$ cat src/rtl/uart_rx_cfg.sv
// uart_rx_cfg: configurable UART receiver with a one-deep holding register.
// Handshake: a frame moves to the consumer on any rising edge where rx_valid
// and rx_ready are both 1. rx_valid and the held frame stay stable until then.
// state_dbg exposes the receive FSM state for observation.
module uart_rx_cfg #(
   parameter int CLKS_PER_BIT = 521,
   parameter int DATA_BITS    = 8,
   parameter int PARITY       = 0,
   parameter int STOP_BITS    = 1
) (
   input  logic                 clk,
   input  logic                 rst,
   input  logic                 rx_in,
   output logic [DATA_BITS-1:0] rx_data,
   output logic                 rx_valid,
   input  logic                 rx_ready,
   output logic                 parity_err,
   output logic                 frame_err,
   output logic                 overrun,
   output logic                 busy,
   output logic [2:0]           state_dbg
);

   localparam int CNT_W = $clog2(CLKS_PER_BIT);
   localparam logic [CNT_W-1:0] CNT_LAST = CNT_W'(CLKS_PER_BIT - 1);
   localparam logic [CNT_W-1:0] CNT_MID  = CNT_W'(CLKS_PER_BIT / 2 - 1);
   localparam logic [3:0]       BIT_LAST = 4'(DATA_BITS - 1);
   localparam logic             STOP_LAST = 1'(STOP_BITS - 1);

   typedef enum logic [2:0] {
      S_IDLE   = 3'd0,
      S_START  = 3'd1,
      S_DATA   = 3'd2,
      S_PARITY = 3'd3,
      S_STOP   = 3'd4
   } state_t;

   state_t               state_q, state_d;
   logic                 rx_meta_q, rx_sync_q;
   logic [CNT_W-1:0]     clk_cnt_q, clk_cnt_d;
   logic [3:0]           bit_idx_q, bit_idx_d;
   logic                 stop_idx_q, stop_idx_d;
   logic                 armed_q, armed_d;
   logic [DATA_BITS-1:0] shift_q, shift_d;
   logic                 par_bit_q, par_bit_d;
   logic                 ferr_acc_q, ferr_acc_d;
   logic [DATA_BITS-1:0] hold_data_q, hold_data_d;
   logic                 hold_perr_q, hold_perr_d;
   logic                 hold_ferr_q, hold_ferr_d;
   logic                 valid_q, valid_d;
   logic                 overrun_q, overrun_d;

   logic done;
   logic xfer;
   logic frame_perr;
   logic frame_ferr;
   logic par_xor;

   // Frame status evaluated at the last stop sample (shift and parity bit are final by then).
   always_comb begin
      par_xor    = ^{shift_q, par_bit_q};
      frame_perr = 1'b0;
      if (PARITY == 1) frame_perr = par_xor;
      else if (PARITY == 2) frame_perr = ~par_xor;
      frame_ferr = ferr_acc_q | ~rx_sync_q;
   end

   // Receive FSM next state plus holding register / overrun update.
   always_comb begin
      state_d     = state_q;
      clk_cnt_d   = clk_cnt_q;
      bit_idx_d   = bit_idx_q;
      stop_idx_d  = stop_idx_q;
      armed_d     = armed_q;
      shift_d     = shift_q;
      par_bit_d   = par_bit_q;
      ferr_acc_d  = ferr_acc_q;
      hold_data_d = hold_data_q;
      hold_perr_d = hold_perr_q;
      hold_ferr_d = hold_ferr_q;
      valid_d     = valid_q;
      overrun_d   = overrun_q;
      done        = 1'b0;
      xfer        = valid_q & rx_ready;

      case (state_q)
         S_IDLE: begin
            clk_cnt_d = '0;
            // Arming requires a 1 first, so a held-low break cannot retrigger.
            if (rx_sync_q) begin
               armed_d = 1'b1;
            end else if (armed_q) begin
               armed_d = 1'b0;
               state_d = S_START;
            end
         end
         S_START: begin
            if (clk_cnt_q == CNT_MID) begin
               clk_cnt_d = '0;
               if (!rx_sync_q) begin
                  state_d    = S_DATA;
                  bit_idx_d  = '0;
                  ferr_acc_d = 1'b0;
               end else begin
                  state_d = S_IDLE;
               end
            end else begin
               clk_cnt_d = clk_cnt_q + 1'b1;
            end
         end
         S_DATA: begin
            if (clk_cnt_q == CNT_LAST) begin
               clk_cnt_d = '0;
               shift_d   = {rx_sync_q, shift_q[DATA_BITS-1:1]};
               if (bit_idx_q == BIT_LAST) begin
                  state_d    = (PARITY != 0) ? S_PARITY : S_STOP;
                  stop_idx_d = 1'b0;
               end else begin
                  bit_idx_d = bit_idx_q + 1'b1;
               end
            end else begin
               clk_cnt_d = clk_cnt_q + 1'b1;
            end
         end
         S_PARITY: begin
            if (clk_cnt_q == CNT_LAST) begin
               clk_cnt_d  = '0;
               par_bit_d  = rx_sync_q;
               state_d    = S_STOP;
               stop_idx_d = 1'b0;
            end else begin
               clk_cnt_d = clk_cnt_q + 1'b1;
            end
         end
         S_STOP: begin
            if (clk_cnt_q == CNT_LAST) begin
               clk_cnt_d = '0;
               if (!rx_sync_q) ferr_acc_d = 1'b1;
               if (stop_idx_q == STOP_LAST) begin
                  state_d = S_IDLE;
                  done    = 1'b1;
               end else begin
                  stop_idx_d = 1'b1;
               end
            end else begin
               clk_cnt_d = clk_cnt_q + 1'b1;
            end
         end
         default: begin
            state_d   = S_IDLE;
            clk_cnt_d = '0;
         end
      endcase

      // A completing frame is kept only if the holding register is free or draining now.
      if (done) begin
         if (!valid_q || xfer) begin
            hold_data_d = shift_q;
            hold_perr_d = frame_perr;
            hold_ferr_d = frame_ferr;
            valid_d     = 1'b1;
         end else begin
            overrun_d = 1'b1;
         end
      end else if (xfer) begin
         valid_d   = 1'b0;
         overrun_d = 1'b0;
      end
   end

   // State registers, synchronizer idles high.
   always_ff @(posedge clk or posedge rst) begin
      if (rst) begin
         rx_meta_q   <= 1'b1;
         rx_sync_q   <= 1'b1;
         state_q     <= S_IDLE;
         clk_cnt_q   <= '0;
         bit_idx_q   <= '0;
         stop_idx_q  <= 1'b0;
         armed_q     <= 1'b0;
         shift_q     <= '0;
         par_bit_q   <= 1'b0;
         ferr_acc_q  <= 1'b0;
         hold_data_q <= '0;
         hold_perr_q <= 1'b0;
         hold_ferr_q <= 1'b0;
         valid_q     <= 1'b0;
         overrun_q   <= 1'b0;
      end else begin
         rx_meta_q   <= rx_in;
         rx_sync_q   <= rx_meta_q;
         state_q     <= state_d;
         clk_cnt_q   <= clk_cnt_d;
         bit_idx_q   <= bit_idx_d;
         stop_idx_q  <= stop_idx_d;
         armed_q     <= armed_d;
         shift_q     <= shift_d;
         par_bit_q   <= par_bit_d;
         ferr_acc_q  <= ferr_acc_d;
         hold_data_q <= hold_data_d;
         hold_perr_q <= hold_perr_d;
         hold_ferr_q <= hold_ferr_d;
         valid_q     <= valid_d;
         overrun_q   <= overrun_d;
      end
   end

   assign rx_data    = hold_data_q;
   assign rx_valid   = valid_q;
   assign parity_err = hold_perr_q;
   assign frame_err  = hold_ferr_q;
   assign overrun    = overrun_q;
   assign busy       = (state_q != S_IDLE);
   assign state_dbg  = state_q;

endmodule

$ cat config.mk
export PLATFORM = ihp-sg13g2
export DESIGN_NAME = uart_rx_cfg
export DESIGN_NICKNAME = d
export VERILOG_FILES = /design/src/rtl/uart_rx_cfg.sv
export SDC_FILE = /design/constraint.sdc
export NUM_CORES = 1
export LEC_CHECK = 0
export ABC_CLOCK_PERIOD_IN_PS = 2400
export BUFFER_PORTS_ARGS = -buffer_cell sg13g2_buf_4
export CAP_MARGIN = 20
export CORE_ASPECT_RATIO = 0.7
export CORE_UTILIZATION = 54
export CTS_BUF_LIST = sg13g2_buf_8 sg13g2_buf_16
export DETAILED_ROUTE_END_ITERATION = 10
export PLACE_DENSITY = 0.87
export SETUP_SLACK_MARGIN = 0.3
export SYNTH_ARGS = -nofsm -noshare
export SYNTH_HDL_FRONTEND = slang
export SYNTH_SLANG_ARGS = --single-unit
$ cat constraint.sdc
create_clock -name clk -period 2.4 [get_ports clk]
set_input_delay 0 -clock clk [delete_from_list [all_inputs] [get_ports clk]]
set_output_delay 0 -clock clk [all_outputs]
set_load 0.1 [all_outputs]
### Yosys cells after proc, flatten, opt, wreduce, memory -nomap -nowiden

Index checks and enable logic that the tools add are counted.

* word-level logic and storage cells: 93
* output and inout port bits: 16
* register bits: 41
* input bits: 4

* multiplexer cells: 38
* bitwise operators: 3
* add/subtract/negate cells: 2
* reduce and logical (&&, ||, !) cells: 17
* eq/ne operators: 20

Operator list (count)
* 3-bit two-way mux: 8
* 2-bit inequality test (second input constant): 12
* 10-bit two-way mux: 2
* 10-bit one-hot mux with 2 select lines: 1
* 1-bit two-way mux: 18
* 4-bit two-way mux: 4
* 3-bit one-hot mux with 5 select lines: 1
* 5-bit AND reduction: 3
* 10-bit by 1-bit adder with 10-bit output (second input constant): 1
* 10-bit == test (second input constant): 1
* 10-bit by 9-bit == test with 1-bit output (second input constant): 1
* 4-bit one-hot mux with 2 select lines: 1
* 2-bit AND reduction: 4
* 8-bit AND reduction: 1
* 3-bit by 2-bit == test with 1-bit output (second input constant): 2
* 2-bit nonzero test: 3
* 3-bit nonzero test: 2
* 4-bit by 1-bit adder with 4-bit output (second input constant): 1
* 4-bit by 3-bit == test with 1-bit output (second input constant): 1
* 3-bit by 1-bit == test with 1-bit output (second input constant): 1
* 3-bit == test (second input constant): 1
* 3-bit logical NOT: 1
* 1-bit one-hot mux with 3 select lines: 1
* 3-bit OR reduction: 1
* 8 further kinds: 8

### Depth between registers and ports, before layout

Gate-level depths: netlist of the first run.

* depth in word-level cells: 5
* mapped depth: 8
* depth with buffers taken out: 5

### Worst setup path before layout of the first run

No wires, ideal clock.

* kind: register -> register
* start point: register state_q[1] (netlist: state_dbg[1])
* end point: register armed_q
* clock period less this slack: 1516 ps
* required time: 2276 ps
* setup slack: 884 ps
* data arrival time: 1393 ps
* cell stages (with the launch flop): 4
* buffers on the path: 0
* library setup time: 124 ps
* cells stage by stage: dfrbpq_1 -> nor2_2 -> nand2b_1 -> mux2_1

* cells in the longest elaborated chain, start to end: 1

RTL lines
* start, declared: RTL line 38 `state_t state_q, state_d;`
* start signal, assigned: RTL line 192 `state_q <= state_d;`
* 3-bit logical NOT: RTL line 86 `case (state_q)`
* end signal, assigned: RTL line 196 `armed_q <= armed_d;`
* end, declared: RTL line 43 `logic armed_q, armed_d;`

No other way between the ends.
A chain may end at the register's enable or synchronous reset.

### Final worst setup path of the first run

* start point: register clk_cnt_q[3]
* end point: register hold_data_q[0] (netlist: rx_data[0])

* cells in the longest elaborated chain, start to end: 4

RTL lines
* start, declared: RTL line 40 `logic [CNT_W-1:0] clk_cnt_q, clk_cnt_d;`
* start signal, assigned: RTL line 193 `clk_cnt_q <= clk_cnt_d;`
* 10-bit == test: RTL line 136 `if (clk_cnt_q == CNT_LAST) begin`
* 1-bit two-way mux: RTL line 136
* 1-bit two-way mux: RTL line 86
* 2-bit AND reduction (no line)
* end signal, assigned: RTL line 200 `hold_data_q <= hold_data_d;`
* end, declared: RTL line 47 `logic [DATA_BITS-1:0] hold_data_q, hold_data_d;`

No other way between the ends.

==> results of run 1 <==
[routing by layer]
layer | vias up | wire [µm] | track usage
Metal5 | - | 0 | 0
Metal3 | 13 | 2470 | 0.0975
Metal4 | 0 | 69 | 0
Metal2 | 598 | 2590 | 0.144
Metal1 | 682 | - | -
[synthesized netlist by cell type (all sizes together)]
cell,n
o21ai,7
inv,10
nand2,13
a21oi,10
and2,5
mux2,17
xnor2,4
nand2b,3
and4,2
xor2,5
dfrbpq,40
nor3,5
nand4,5
a221oi,1
tielo,1
a21o,1
nor4,3
a22oi,4
buf,7
nor2b,7
and3,2
nor2,16
or2,2
nand3,4
[worst max-delay path by stage]
stage                     cells past startpoint  slack (ns)                     end
after floorplan                               3        0.88     armed_q$_DFFE_PP0P_
after global placement                        5        0.94  rx_data[3]$_DFFE_PP0P_
after detailed placement                      5        0.87  rx_data[0]$_DFFE_PP0P_
after CTS                                     5        0.86  rx_data[0]$_DFFE_PP0P_
after global routing                          5        0.74  rx_data[0]$_DFFE_PP0P_
final                                         5        0.85  rx_data[0]$_DFFE_PP0P_
[power groups by stage]
stage	clock, mW	combinational [mW]	sequential, mW
3_5_place_dp	0	0.180	1.02
5_1_grt	0.473	0.201	1.02
2_1_floorplan	0	0.135	1.02
6_report	0.438	0.184	1.01
3_3_place_gp	0	0.177	1.02
4_1_cts	0.447	0.183	1.01
[area by class of cell]
type                            count  area share
Sequential cell                    40       0.509
Multi-Input combinational cell    116       0.332
Timing Repair Buffer               27      0.0877
Clock buffer                        9      0.0551
Inverter                           10      0.0141
Tie cell                            1     0.00189
[cells by family (layout without fill, tap and decap cells)]
kind of cell | Yosys count | after routing
other | 1 | 1
xor gates and xnor gates | 9 | 9
DFF | 40 | 40
buffers and inverters | 17 | 46
AOI/OAI and AO/OA | 23 | 23
and+or+nand+nor | 67 | 67
muxes | 17 | 17
[sequential cells by signal, summed over array words and instances, names as in the netlist, 3 cells and up]
signal and count:
state_dbg 3, rx_data 8, shift_q 8, bit_idx_q 4, clk_cnt_q 10
[worst max-delay path, cell delays in order, from the launching register on]
cell and delay (ns):
dfrbpq_1 0.23, nor2b_1 0.19, nand4_1 0.16, nor3_1 0.41
buf_1 0.24, mux2_1 0.19
[cells in the final DEF (no fill, tap or decap), types with 5 or more instances in the layout]
cell type  netlist  layout
inv_1           10      10
mux2_1          16      16
nand4_1          5       5
buf_1            2       7
xor2_1           5       5
nor2_1          15      15
dfrbpq_1        40      40
buf_8            2       9
nand2_1         13      13
a21oi_1         10      10
buf_4            1      18
o21ai_1          7       7
[per-stage QoR]
stage	hold slack, ns	power, mW	util	cells
2_1_floorplan	0.0508	1.16	-	174
3_3_place_gp	0.123	1.19	0.596	193
3_5_place_dp	0.124	1.20	0.596	193
4_1_cts	0.0887	1.64	0.634	203
5_1_grt	0.105	1.69	0.634	203
6_report	0.105	1.64	0.634	203
==> out/metrics.cfg, run 1 <==
[synth]
syn_inst = 174
synthesis.nets = 178
synth_compound_area_frac = 0.0655
synth_comb_area_leader = simple AND/OR/NAND/NOR gates
yosys.area_share.xor_xnor = 0.0381
synth.distinct_cells = 34
postSynthAreaPerCell_um2 = 19.7
synthMuxAreaShare = 0.0904
syn_area_um2 = 3430
yosys_warnings = 1
yosys.area_share.simple = 0.179
synth_seq_cells = 40
netlist_top_cells_area = dfrbpq_1 57%, mux2_1 8.5%, nor2_1 3.2%
synth_largest_area_cell = dfrbpq_1
netlist.area_leader.share = 0.571
synth-seq-area-share = 0.571

[setup_path]
r2r_cells = 5
ff2ff_setup_slack_ns = 0.85
cp.required_ns = 2.45
critPathArrivalTime_ns = 1.60
worstSetupStartpointType = flop
crit-reg2reg-launch = clk_cnt_q[3]$_DFF_PP0_
r2r-end = rx_data[0]$_DFFE_PP0P_
cp_max_fo = 6
crit_path_end_kind = flop
critPathKind = reg2reg
critPathLaunch = clk_cnt_q[3]$_DFF_PP0_

[placement]
placed_cell_area_um2 = 3620
place_ws_ns = 0.873
dp_hpwl_um = 3750
port_buffers = 18
place.gp.congestion = 0.466

[sta]
layout_min_cycle_time_ns = 1.55
fmax_mhz = 645
finClkSkew_ns = 0.00193
fin_ws_ns = 0.849
setup_tns_ns = 0
timing.final.crit_share = 0.646
tightest_slew_ns = 0.454
slew_headroom = 0.819
drv_fanout = 0
setup_viol = 0
hold_violations = 0
slew_viol_final = 0
rsz0062_at_grt = no

[run_status]
status = complete, no violations

[cts]
holdBufCountCts = 1
clk_transition_reported_paths_ns = 0.03
cts_buffers = 9
h-tree-depth = 3
clockBufferDepth = 2
cts_tree = done
cts-root-buf = buf_8
post-cts-setup-buffers = 0
insertion_delay_ns = 0.17
clock-sinks = 40
cts_resized = 0

[final_layout]
design_area_um2 = 3850
multi_input_area_um2 = 1280
nFillCells = 278
nNetsFinal = 209
drive_above_1_share = 0.177
area_growth_pct = 12.2
ff_latch_area_um2 = 1960
diodes = 0

[global_routing]
grt_max_degree = 9
grt_pass1_vias = 1347
grt_pass1_wl_um = 8580
overflow = 0
antenna_found_initial = 0
grt_use_total = 0.0588

[die]
initial_core_util = 0.565
die_w_um = 130
design.die.area_um2 = 13200
nWellTaps = 0
fp-row-count = 17
core-area_um2 = 6080
die_h_um = 102
ios = 20

[hold_path]
holdPathEnd = overrun$_DFFE_PP0P_
hp-start = rx_ready
hold_class = in2reg
holdPathStages = 3

[pwr]
swShare = 0.195
p_leak_nw = 167
p_switching_mw = 0.319
powerDensity_nw_per_um2 = 425
p_comb_frac = 0.112
seqPwrFrac = 0.619
p_int_mw = 1.32
pwr-share-clk = 0.268
ir_drop_uv = 2270

[flow_run]
max_cap_viol_count = 0

[routing]
vias_per_cell = 6.37
wl_per_cell_um = 25.2
drt_first_iter_violations = 126
num_vias = 1293
firstDrtPassIters = 4
drt-total-wl_um = 5120
drcViolationCount = 0
ant_nets = 0

Note: power is estimated with default switching activity, not from simulation.
==> inputs of run 2 (changes only) <==
Settings changed: ABC_CLOCK_PERIOD_IN_PS 2400 to 1420, CORE_UTILIZATION 54 to 52, PLACE_DENSITY 0.87 to 0.88.
Clock period 2.4 ns to 1.42 ns, I/O delays scaled along.
==> run 2 against run 1 <==
Against the previous run:
- register-to-register slack worse by 0.57 ns
- largest cell class unchanged
- critical endpoint is now clk_cnt_q[4]$_DFF_PP0_
- critical path type unchanged
- global-route usage increased by 0.24 points
- clock power increased by 80%
- largest power group unchanged
- highest routed layer unchanged
- cell count increased by 24%
==> out/metrics.cfg, run 2 (synthesized netlist as in run 1, its figures left out) <==
[routing]
drt_first_iter_violations = 152  ; +21%
drt-total-wl_um = 6520  ; +27%
wl_per_cell_um = 25.9  ; +2.5%
num_vias = 1570  ; +21%
wl_metal3_um = 2910  ; +18%
ant_nets = 0  ; unchanged
drcViolationCount = 0  ; unchanged
vias_per_cell = 6.23  ; -2.2%
firstDrtPassIters = 4  ; unchanged
route.layer.metal2.wl_um = 3320  ; +28%
metal4WireLength_um = 288  ; +320%

[die]
ios = 20  ; unchanged
die_w_um = 132  ; +1.4%
fp-row-count = 17  ; unchanged
nWellTaps = 0  ; unchanged
design.die.area_um2 = 13600  ; +2.7%
die_h_um = 103  ; +1.2%
core-area_um2 = 6200  ; +2.0%
initial_core_util = 0.553  ; -0.0112

[final_layout]
layout_common_cells = 43 x buf_1, 30 x dfrbpq_1, 18 x buf_4, 17 x inv_1, 16 x mux2_1
largest_reg_flops = 10  ; unchanged
drive_above_1_share = 0.262  ; +0.0846
nNetsFinal = 251  ; +20%
layout_commonest_cell = buf_1
diodes = 0  ; unchanged
largest_register = clk_cnt_q
design_area_um2 = 4330  ; +12%
area_growth_pct = 26.1

[pwr]
powerDensity_nw_per_um2 = 700  ; +65%
p_leak_nw = 153  ; -8.4%
ir_drop_uv = 4530  ; +100%
p_total_mw = 3.03  ; +85%

[sta]
tightest_slew_ns = 0.231  ; -0.223 ns
rsz0062_at_grt = yes
timing.final.crit_share = 0.804  ; +0.157
setup_tns_ns = 0  ; unchanged
slew_headroom = 0.908  ; +0.0890
hold_violations = 0  ; unchanged
finClkSkew_ns = 0.00258  ; +0.000646 ns
fmax_mhz = 876  ; +36%
setup_viol = 0  ; unchanged
drv_fanout = 0  ; unchanged
slew_viol_final = 0  ; unchanged
layout_min_cycle_time_ns = 1.14  ; -0.410 ns

[placement]
port_buffers = 18  ; unchanged
place.gp.congestion = 0.452  ; -3.0%
dp_hpwl_um = 3890  ; +3.8%
placed_cell_area_um2 = 3670  ; +1.3%

[global_routing]
grt_use_total = 0.0612  ; +0.00242
grt_pass1_vias = 1477  ; +9.7%
overflow = 0  ; unchanged
grt_max_degree = 9  ; unchanged
antenna_found_initial = 0  ; unchanged
grt_pass1_wl_um = 9170  ; +6.9%

[setup_path]
ff2ff_setup_slack_ns = 0.28  ; -0.57 ns
crit_path_end_kind = flop
worstSetupStartpointType = flop
cp_max_fo = 7  ; +1
cp.required_ns = 1.46  ; -0.99 ns
critPathKind = reg2reg
r2r-end = clk_cnt_q[4]$_DFF_PP0_
r2r_cells = 9  ; +4
crit-reg2reg-launch = clk_cnt_q[0]$_DFF_PP0_
critPathArrivalTime_ns = 1.19  ; -0.41 ns

[hold_path]
hold_class = in2reg
holdPathStages = 3  ; unchanged
hp-start = rx_ready
holdPathEnd = overrun$_DFFE_PP0P_

[cts]
cts-root-buf = buf_8
clock-sinks = 40  ; unchanged
h-tree-depth = 3  ; unchanged
clockBufferDepth = 2  ; unchanged
clk_transition_reported_paths_ns = 0.03  ; about the same
cts_tree = done
cts_buffers = 9  ; unchanged
insertion_delay_ns = 0.17  ; about the same

[run_status]
status = complete, no violations

[flow_run]
max_cap_viol_count = 0  ; unchanged

## run 2: report_power, final
group / internal [mW] / switching [mW]
Combinational: 0.238 / 0.285
Sequential: 1.65 / 0.0640
Clock: 0.480 / 0.308
Total: 2.37 / 0.657
## run 2: timing repair
action / 4_1_cts / 5_1_grt
endpoints found under the setup margin: 23 / 25
hold buffers: 1 / 0
setup buffers: 5 / 33
gates resized for setup: 10 / 16
pin swaps: 3 / 11
hold endpoints to repair: 1 / 0
## run 2: worst max-delay path by stage
stage | from | end | slack (ns) | depth (start not counted)
after floorplan | state_dbg[1]$_DFFE_PP0P_ | armed_q$_DFFE_PP0P_ | 0.07 | 3
after global routing | clk_cnt_q[0]$_DFF_PP0_ | clk_cnt_q[4]$_DFF_PP0_ | 0.21 | 9
after CTS | clk_cnt_q[3]$_DFF_PP0_ | shift_q[6]$_DFFE_PP0P_ | 0.30 | 5
final | clk_cnt_q[0]$_DFF_PP0_ | clk_cnt_q[4]$_DFF_PP0_ | 0.28 | 9
after detailed placement | clk_cnt_q[3]$_DFF_PP0_ | rx_data[3]$_DFFE_PP0P_ | 0.13 | 5
after global placement | clk_cnt_q[3]$_DFF_PP0_ | rx_data[4]$_DFFE_PP0P_ | 0.19 | 5
## run 2: through the flow
step / setup slack [ns] / instances / hold slack, ns / utilization
2_1_floorplan: 0.0725 / 174 / 0.0508 / -
3_3_place_gp: 0.194 / 197 / 0.121 / 0.591
3_5_place_dp: 0.132 / 197 / 0.126 / 0.591
4_1_cts: 0.303 / 219 / 0.0811 / 0.646
5_1_grt: 0.211 / 252 / 0.0797 / 0.698
6_report: 0.279 / 252 / 0.0824 / 0.698
## run 2: metal layers
metal / vias up / part of all wire / track usage
Metal5: - / 0 / 0
Metal4: 0 / 0.044 / 0.00279
Metal3: 56 / 0.45 / 0.105
Metal2: 734 / 0.51 / 0.142
Metal1: 780 / - / -
## run 2: cell type report
cell class | count | area (µm²)
timing repair buffer | 69 | 697
sequential | 40 | 1980
tie | 1 | 7.26
inverter | 10 | 54.4
clock buffer | 9 | 212
multi-input combinational | 116 | 1340
fill | 256 | 1870
clock inverter | 7 | 38.1
## run 2: worst max-delay path: stages (launching register included)
cell	delay, ns
dfrbpq_2	0.22
and3_2	0.18
buf_1	0.10
buf_1	0.09
buf_1	0.07
buf_1	0.07
buf_1	0.07
nand2_1	0.06
xor2_1	0.10
nor2_1	0.06
==> inputs of run 3 (changes only) <==
Settings changed: ABC_AREA set to 1, ABC_CLOCK_PERIOD_IN_PS 1420 to 900.
Clock period 1.42 ns to 0.9 ns, I/O delays scaled along.
==> run 3 against run 2 <==
Against the previous run:
- the flow now finishes with violations (negative setup slack)
- clock skew hardly changed
- maximum frequency is 2.0% lower
- non-clock buffer count is 11 higher
- critical path depth stayed put
- sequential cell count stayed put
- design area is 14% higher
- count of clock-buffer cells in the layout stayed put
- utilization is 9.7 points higher
- power is 93% higher
- combinational power grew to 3.7 times the previous value
- largest power group unchanged
==> out/metrics.cfg, run 3 <==
[synth]
netlist_top_cells_area = dfrbpq_1 57%, nand2_1 7.0%, nor2_1 5.5%
synth_largest_area_cell = dfrbpq_1
postSynthAreaPerCell_um2 = 16.5  ; -16%
yosys_warnings = 1  ; unchanged
synthFlopType = dfrbpq_1
yosysMostFrequentCell = dfrbpq_1
yosys.area_share.simple = 0.263  ; +0.0844
synth-seq-area-share = 0.574  ; +0.00301
synth_seq_cells = 40  ; unchanged
syn_area_um2 = 3410  ; -0.53%
synthMuxAreaShare = 0.0372  ; -0.0532
yosys.area_share.xor_xnor = 0.00851  ; -0.0296
syn_inst = 207  ; +19%
netlist.area_leader.share = 0.574  ; +0.00301
synth.distinct_cells = 26  ; -24%
synth_comb_area_leader = simple AND/OR/NAND/NOR gates
synthesis.nets = 211  ; +19%
synth_common_cells = 40 x dfrbpq_1, 33 x nand2_1, 29 x inv_1
synth_compound_area_frac = 0.0494  ; -0.0161

[sta]
rsz0062_at_grt = yes
setup_viol = 36  ; +36
drv_fanout = 0  ; unchanged
layout_min_cycle_time_ns = 1.16  ; +0.0235 ns
slew_viol_final = 0  ; unchanged
hold_violations = 0  ; unchanged
whs_ns = 0.0894  ; +0.00701 ns
timing.final.crit_share = 1.29  ; +0.490
setup_tns_ns = -5.16  ; -5.16 ns
fin_ws_ns = -0.265  ; -0.543 ns
finClkSkew_ns = 0.00274  ; +0.000161 ns
fmax_mhz = 859  ; -2.0%
tightest_slew_ns = 0.246  ; +0.0155 ns
slew_headroom = 0.902  ; -0.00617

[routing]
drt-total-wl_um = 6640  ; +1.9%
ant_nets = 0  ; unchanged
firstDrtPassIters = 4  ; unchanged
vias_per_cell = 5.45  ; -13%
drcViolationCount = 0  ; unchanged
num_vias = 1635  ; +4.1%
wl_per_cell_um = 22.1  ; -14%
drt_first_iter_violations = 127  ; -16%

[setup_path]
critPathArrivalTime_ns = 1.21  ; +0.02 ns
ff2ff_setup_slack_ns = -0.26  ; -0.54 ns
crit_top_cell = nor2_2
cp_max_fo = 3  ; -4
r2r_cells = 9  ; unchanged
crit_path_end_kind = flop
cpPeakStageDelay_ns = 0.18  ; -0.04 ns
cp.required_ns = 0.95  ; -0.51 ns
worstSetupStartpointType = flop
slowest_stage = dfrbpq_1
critPathKind = reg2reg
crit-reg2reg-launch = clk_cnt_q[4]$_DFF_PP0_
r2r-end = state_dbg[0]$_DFFE_PP0P_
path_cells = nor2_2, nand3_1, nor2_2, buf_1, buf_1, nor2_2, nor2b_2, nand3_1, nand2_2

[global_routing]
grt_use_total = 0.0679  ; +0.00666
grt_pass1_vias = 1622  ; +9.8%
overflow = 0  ; unchanged
grt_pass1_wl_um = 10100  ; +10%
antenna_found_initial = 0  ; unchanged
grt_max_degree = 9  ; unchanged

[flow_run]
max_cap_viol_count = 0  ; unchanged

[pwr]
powerDensity_nw_per_um2 = 1190  ; +70%
ir_drop_uv = 14400  ; +220%
p_leak_nw = 126  ; -18%

[cts]
clk_transition_reported_paths_ns = 0.03  ; about the same
insertion_delay_ns = 0.17  ; about the same
clockBufferDepth = 2  ; unchanged
cts_tree = done
clock-sinks = 40  ; unchanged
h-tree-depth = 3  ; unchanged
cts-root-buf = buf_8
cts_buffers = 9  ; unchanged

[die]
die_w_um = 132  ; -0.19%
design.die.area_um2 = 13500  ; -0.37%
ios = 20  ; unchanged
core-area_um2 = 6200  ; unchanged
fp-row-count = 17  ; unchanged
initial_core_util = 0.550  ; -0.00293
die_h_um = 103  ; -0.17%
nWellTaps = 0  ; unchanged

[final_layout]
nFillCells = 242  ; -5.5%
area_growth_pct = 44.4
layout_common_cells = 37 x buf_1, 31 x dfrbpq_1, 26 x inv_1, 23 x nand2_2, 19 x buf_8
largest_reg_flops = 10  ; unchanged
largest_register = clk_cnt_q
diodes = 0  ; unchanged
ff_latch_area_um2 = 1980  ; about the same
drive_above_1_share = 0.423  ; +0.161
layout_commonest_cell = buf_1
nNetsFinal = 299  ; +19%
multi_input_area_um2 = 1400  ; +4.6%
postLayoutCoreUtil = 0.795  ; +0.0975

[placement]
place.gp.congestion = 0.473  ; +4.6%
port_buffers = 18  ; unchanged
dp_hpwl_um = 4450  ; +14%

[hold_path]
hold_class = in2async

[run_status]
violations = negative setup slack
status = complete, but fails checks

run 3: cell types whose count changed in the layout (fill, tap and decap cells not counted), moves of 7 or more:
cell     before  now
nand2_2       1   23
nand3_1       4   11
inv_2         0    9
mux2_1       16    7
nor2_2        6   15
inv_1        17   26
nor3_2        3   11
buf_8        12   19
run 3: worst max-delay path by stage:
stage / start / slack [ns] / to
after detailed placement: clk_cnt_q[7]$_DFF_PP0_ / -0.18 / shift_q[2]$_DFFE_PP0P_
after global routing: clk_cnt_q[4]$_DFF_PP0_ / -0.31 / state_dbg[0]$_DFFE_PP0P_
after global placement: clk_cnt_q[8]$_DFF_PP0_ / -0.13 / bit_idx_q[0]$_DFFE_PP0P_
after floorplan: state_dbg[2]$_DFFE_PP0P_ / -0.23 / rx_data[0]$_DFFE_PP0P_
final: clk_cnt_q[4]$_DFF_PP0_ / -0.26 / state_dbg[0]$_DFFE_PP0P_
after CTS: clk_cnt_q[3]$_DFF_PP0_ / -0.17 / rx_data[6]$_DFFE_PP0P_
run 3: report_power, final:
part	switching (mW)	internal [mW]	total, mW
registers	0.0873	2.61	2.70
clock network	0.481	0.757	1.24
logic	1.02	0.899	1.92
run 3: timing repair:
action	CTS	global route
endpoints found under the setup margin	42	43
cloned	0	0
setup buffers	5	9
endpoints found under the hold margin	2	0
hold buffers	2	0
pin swaps	7	10
resized for setup	41	36
run 3: cells by family (layout without fill, tap and decap cells):
kind of cell           count (synthesis)  in the layout
AO/OA/AOI/OAI                         18             18
XOR/XNOR                               2              2
buffers and inverters                 34            127
flip-flops                            40             40
multiplexers                           7              7
other                                  1              1
AND/OR/NAND/NOR                      105            105
run 3: through the flow:
stage | cell area (µm²) | total power [mW] | cells | worst slack (ns)
finish | 4930 | 5.85 | 300 | -0.265
global placement | 4080 | 3.87 | 268 | -0.133
floorplan | 3490 | 3.49 | 207 | -0.226
CTS | 4610 | 5.45 | 291 | -0.175
global route | 4930 | 6.05 | 300 | -0.314
detailed placement | 4080 | 3.90 | 268 | -0.176
run 3: final cells by class:
class,count,area share
Multi-Input combinational cell,132,0.284
Timing Repair Buffer,80,0.220
Tie cell,1,0.00147
Clock inverter,7,0.00773
Inverter,31,0.0423
Clock buffer,9,0.0431
Sequential cell,40,0.401
run 3: layer usage:
metal / vias to the layer above / wire (µm) / global-route usage
Metal1: 866 / - / -
Metal2: 733 / 3610 / 0.168
Metal3: 36 / 2880 / 0.111
Metal4: 0 / 153 / 0
Metal5: - / 0 / 0
run 3: critical path: cells and delay by family (launching register included):
family / cells / cell delay, ns
AND/OR/NAND/NOR: 7 / 0.68
buffers and inverters: 2 / 0.19
flip-flops: 1 / 0.18
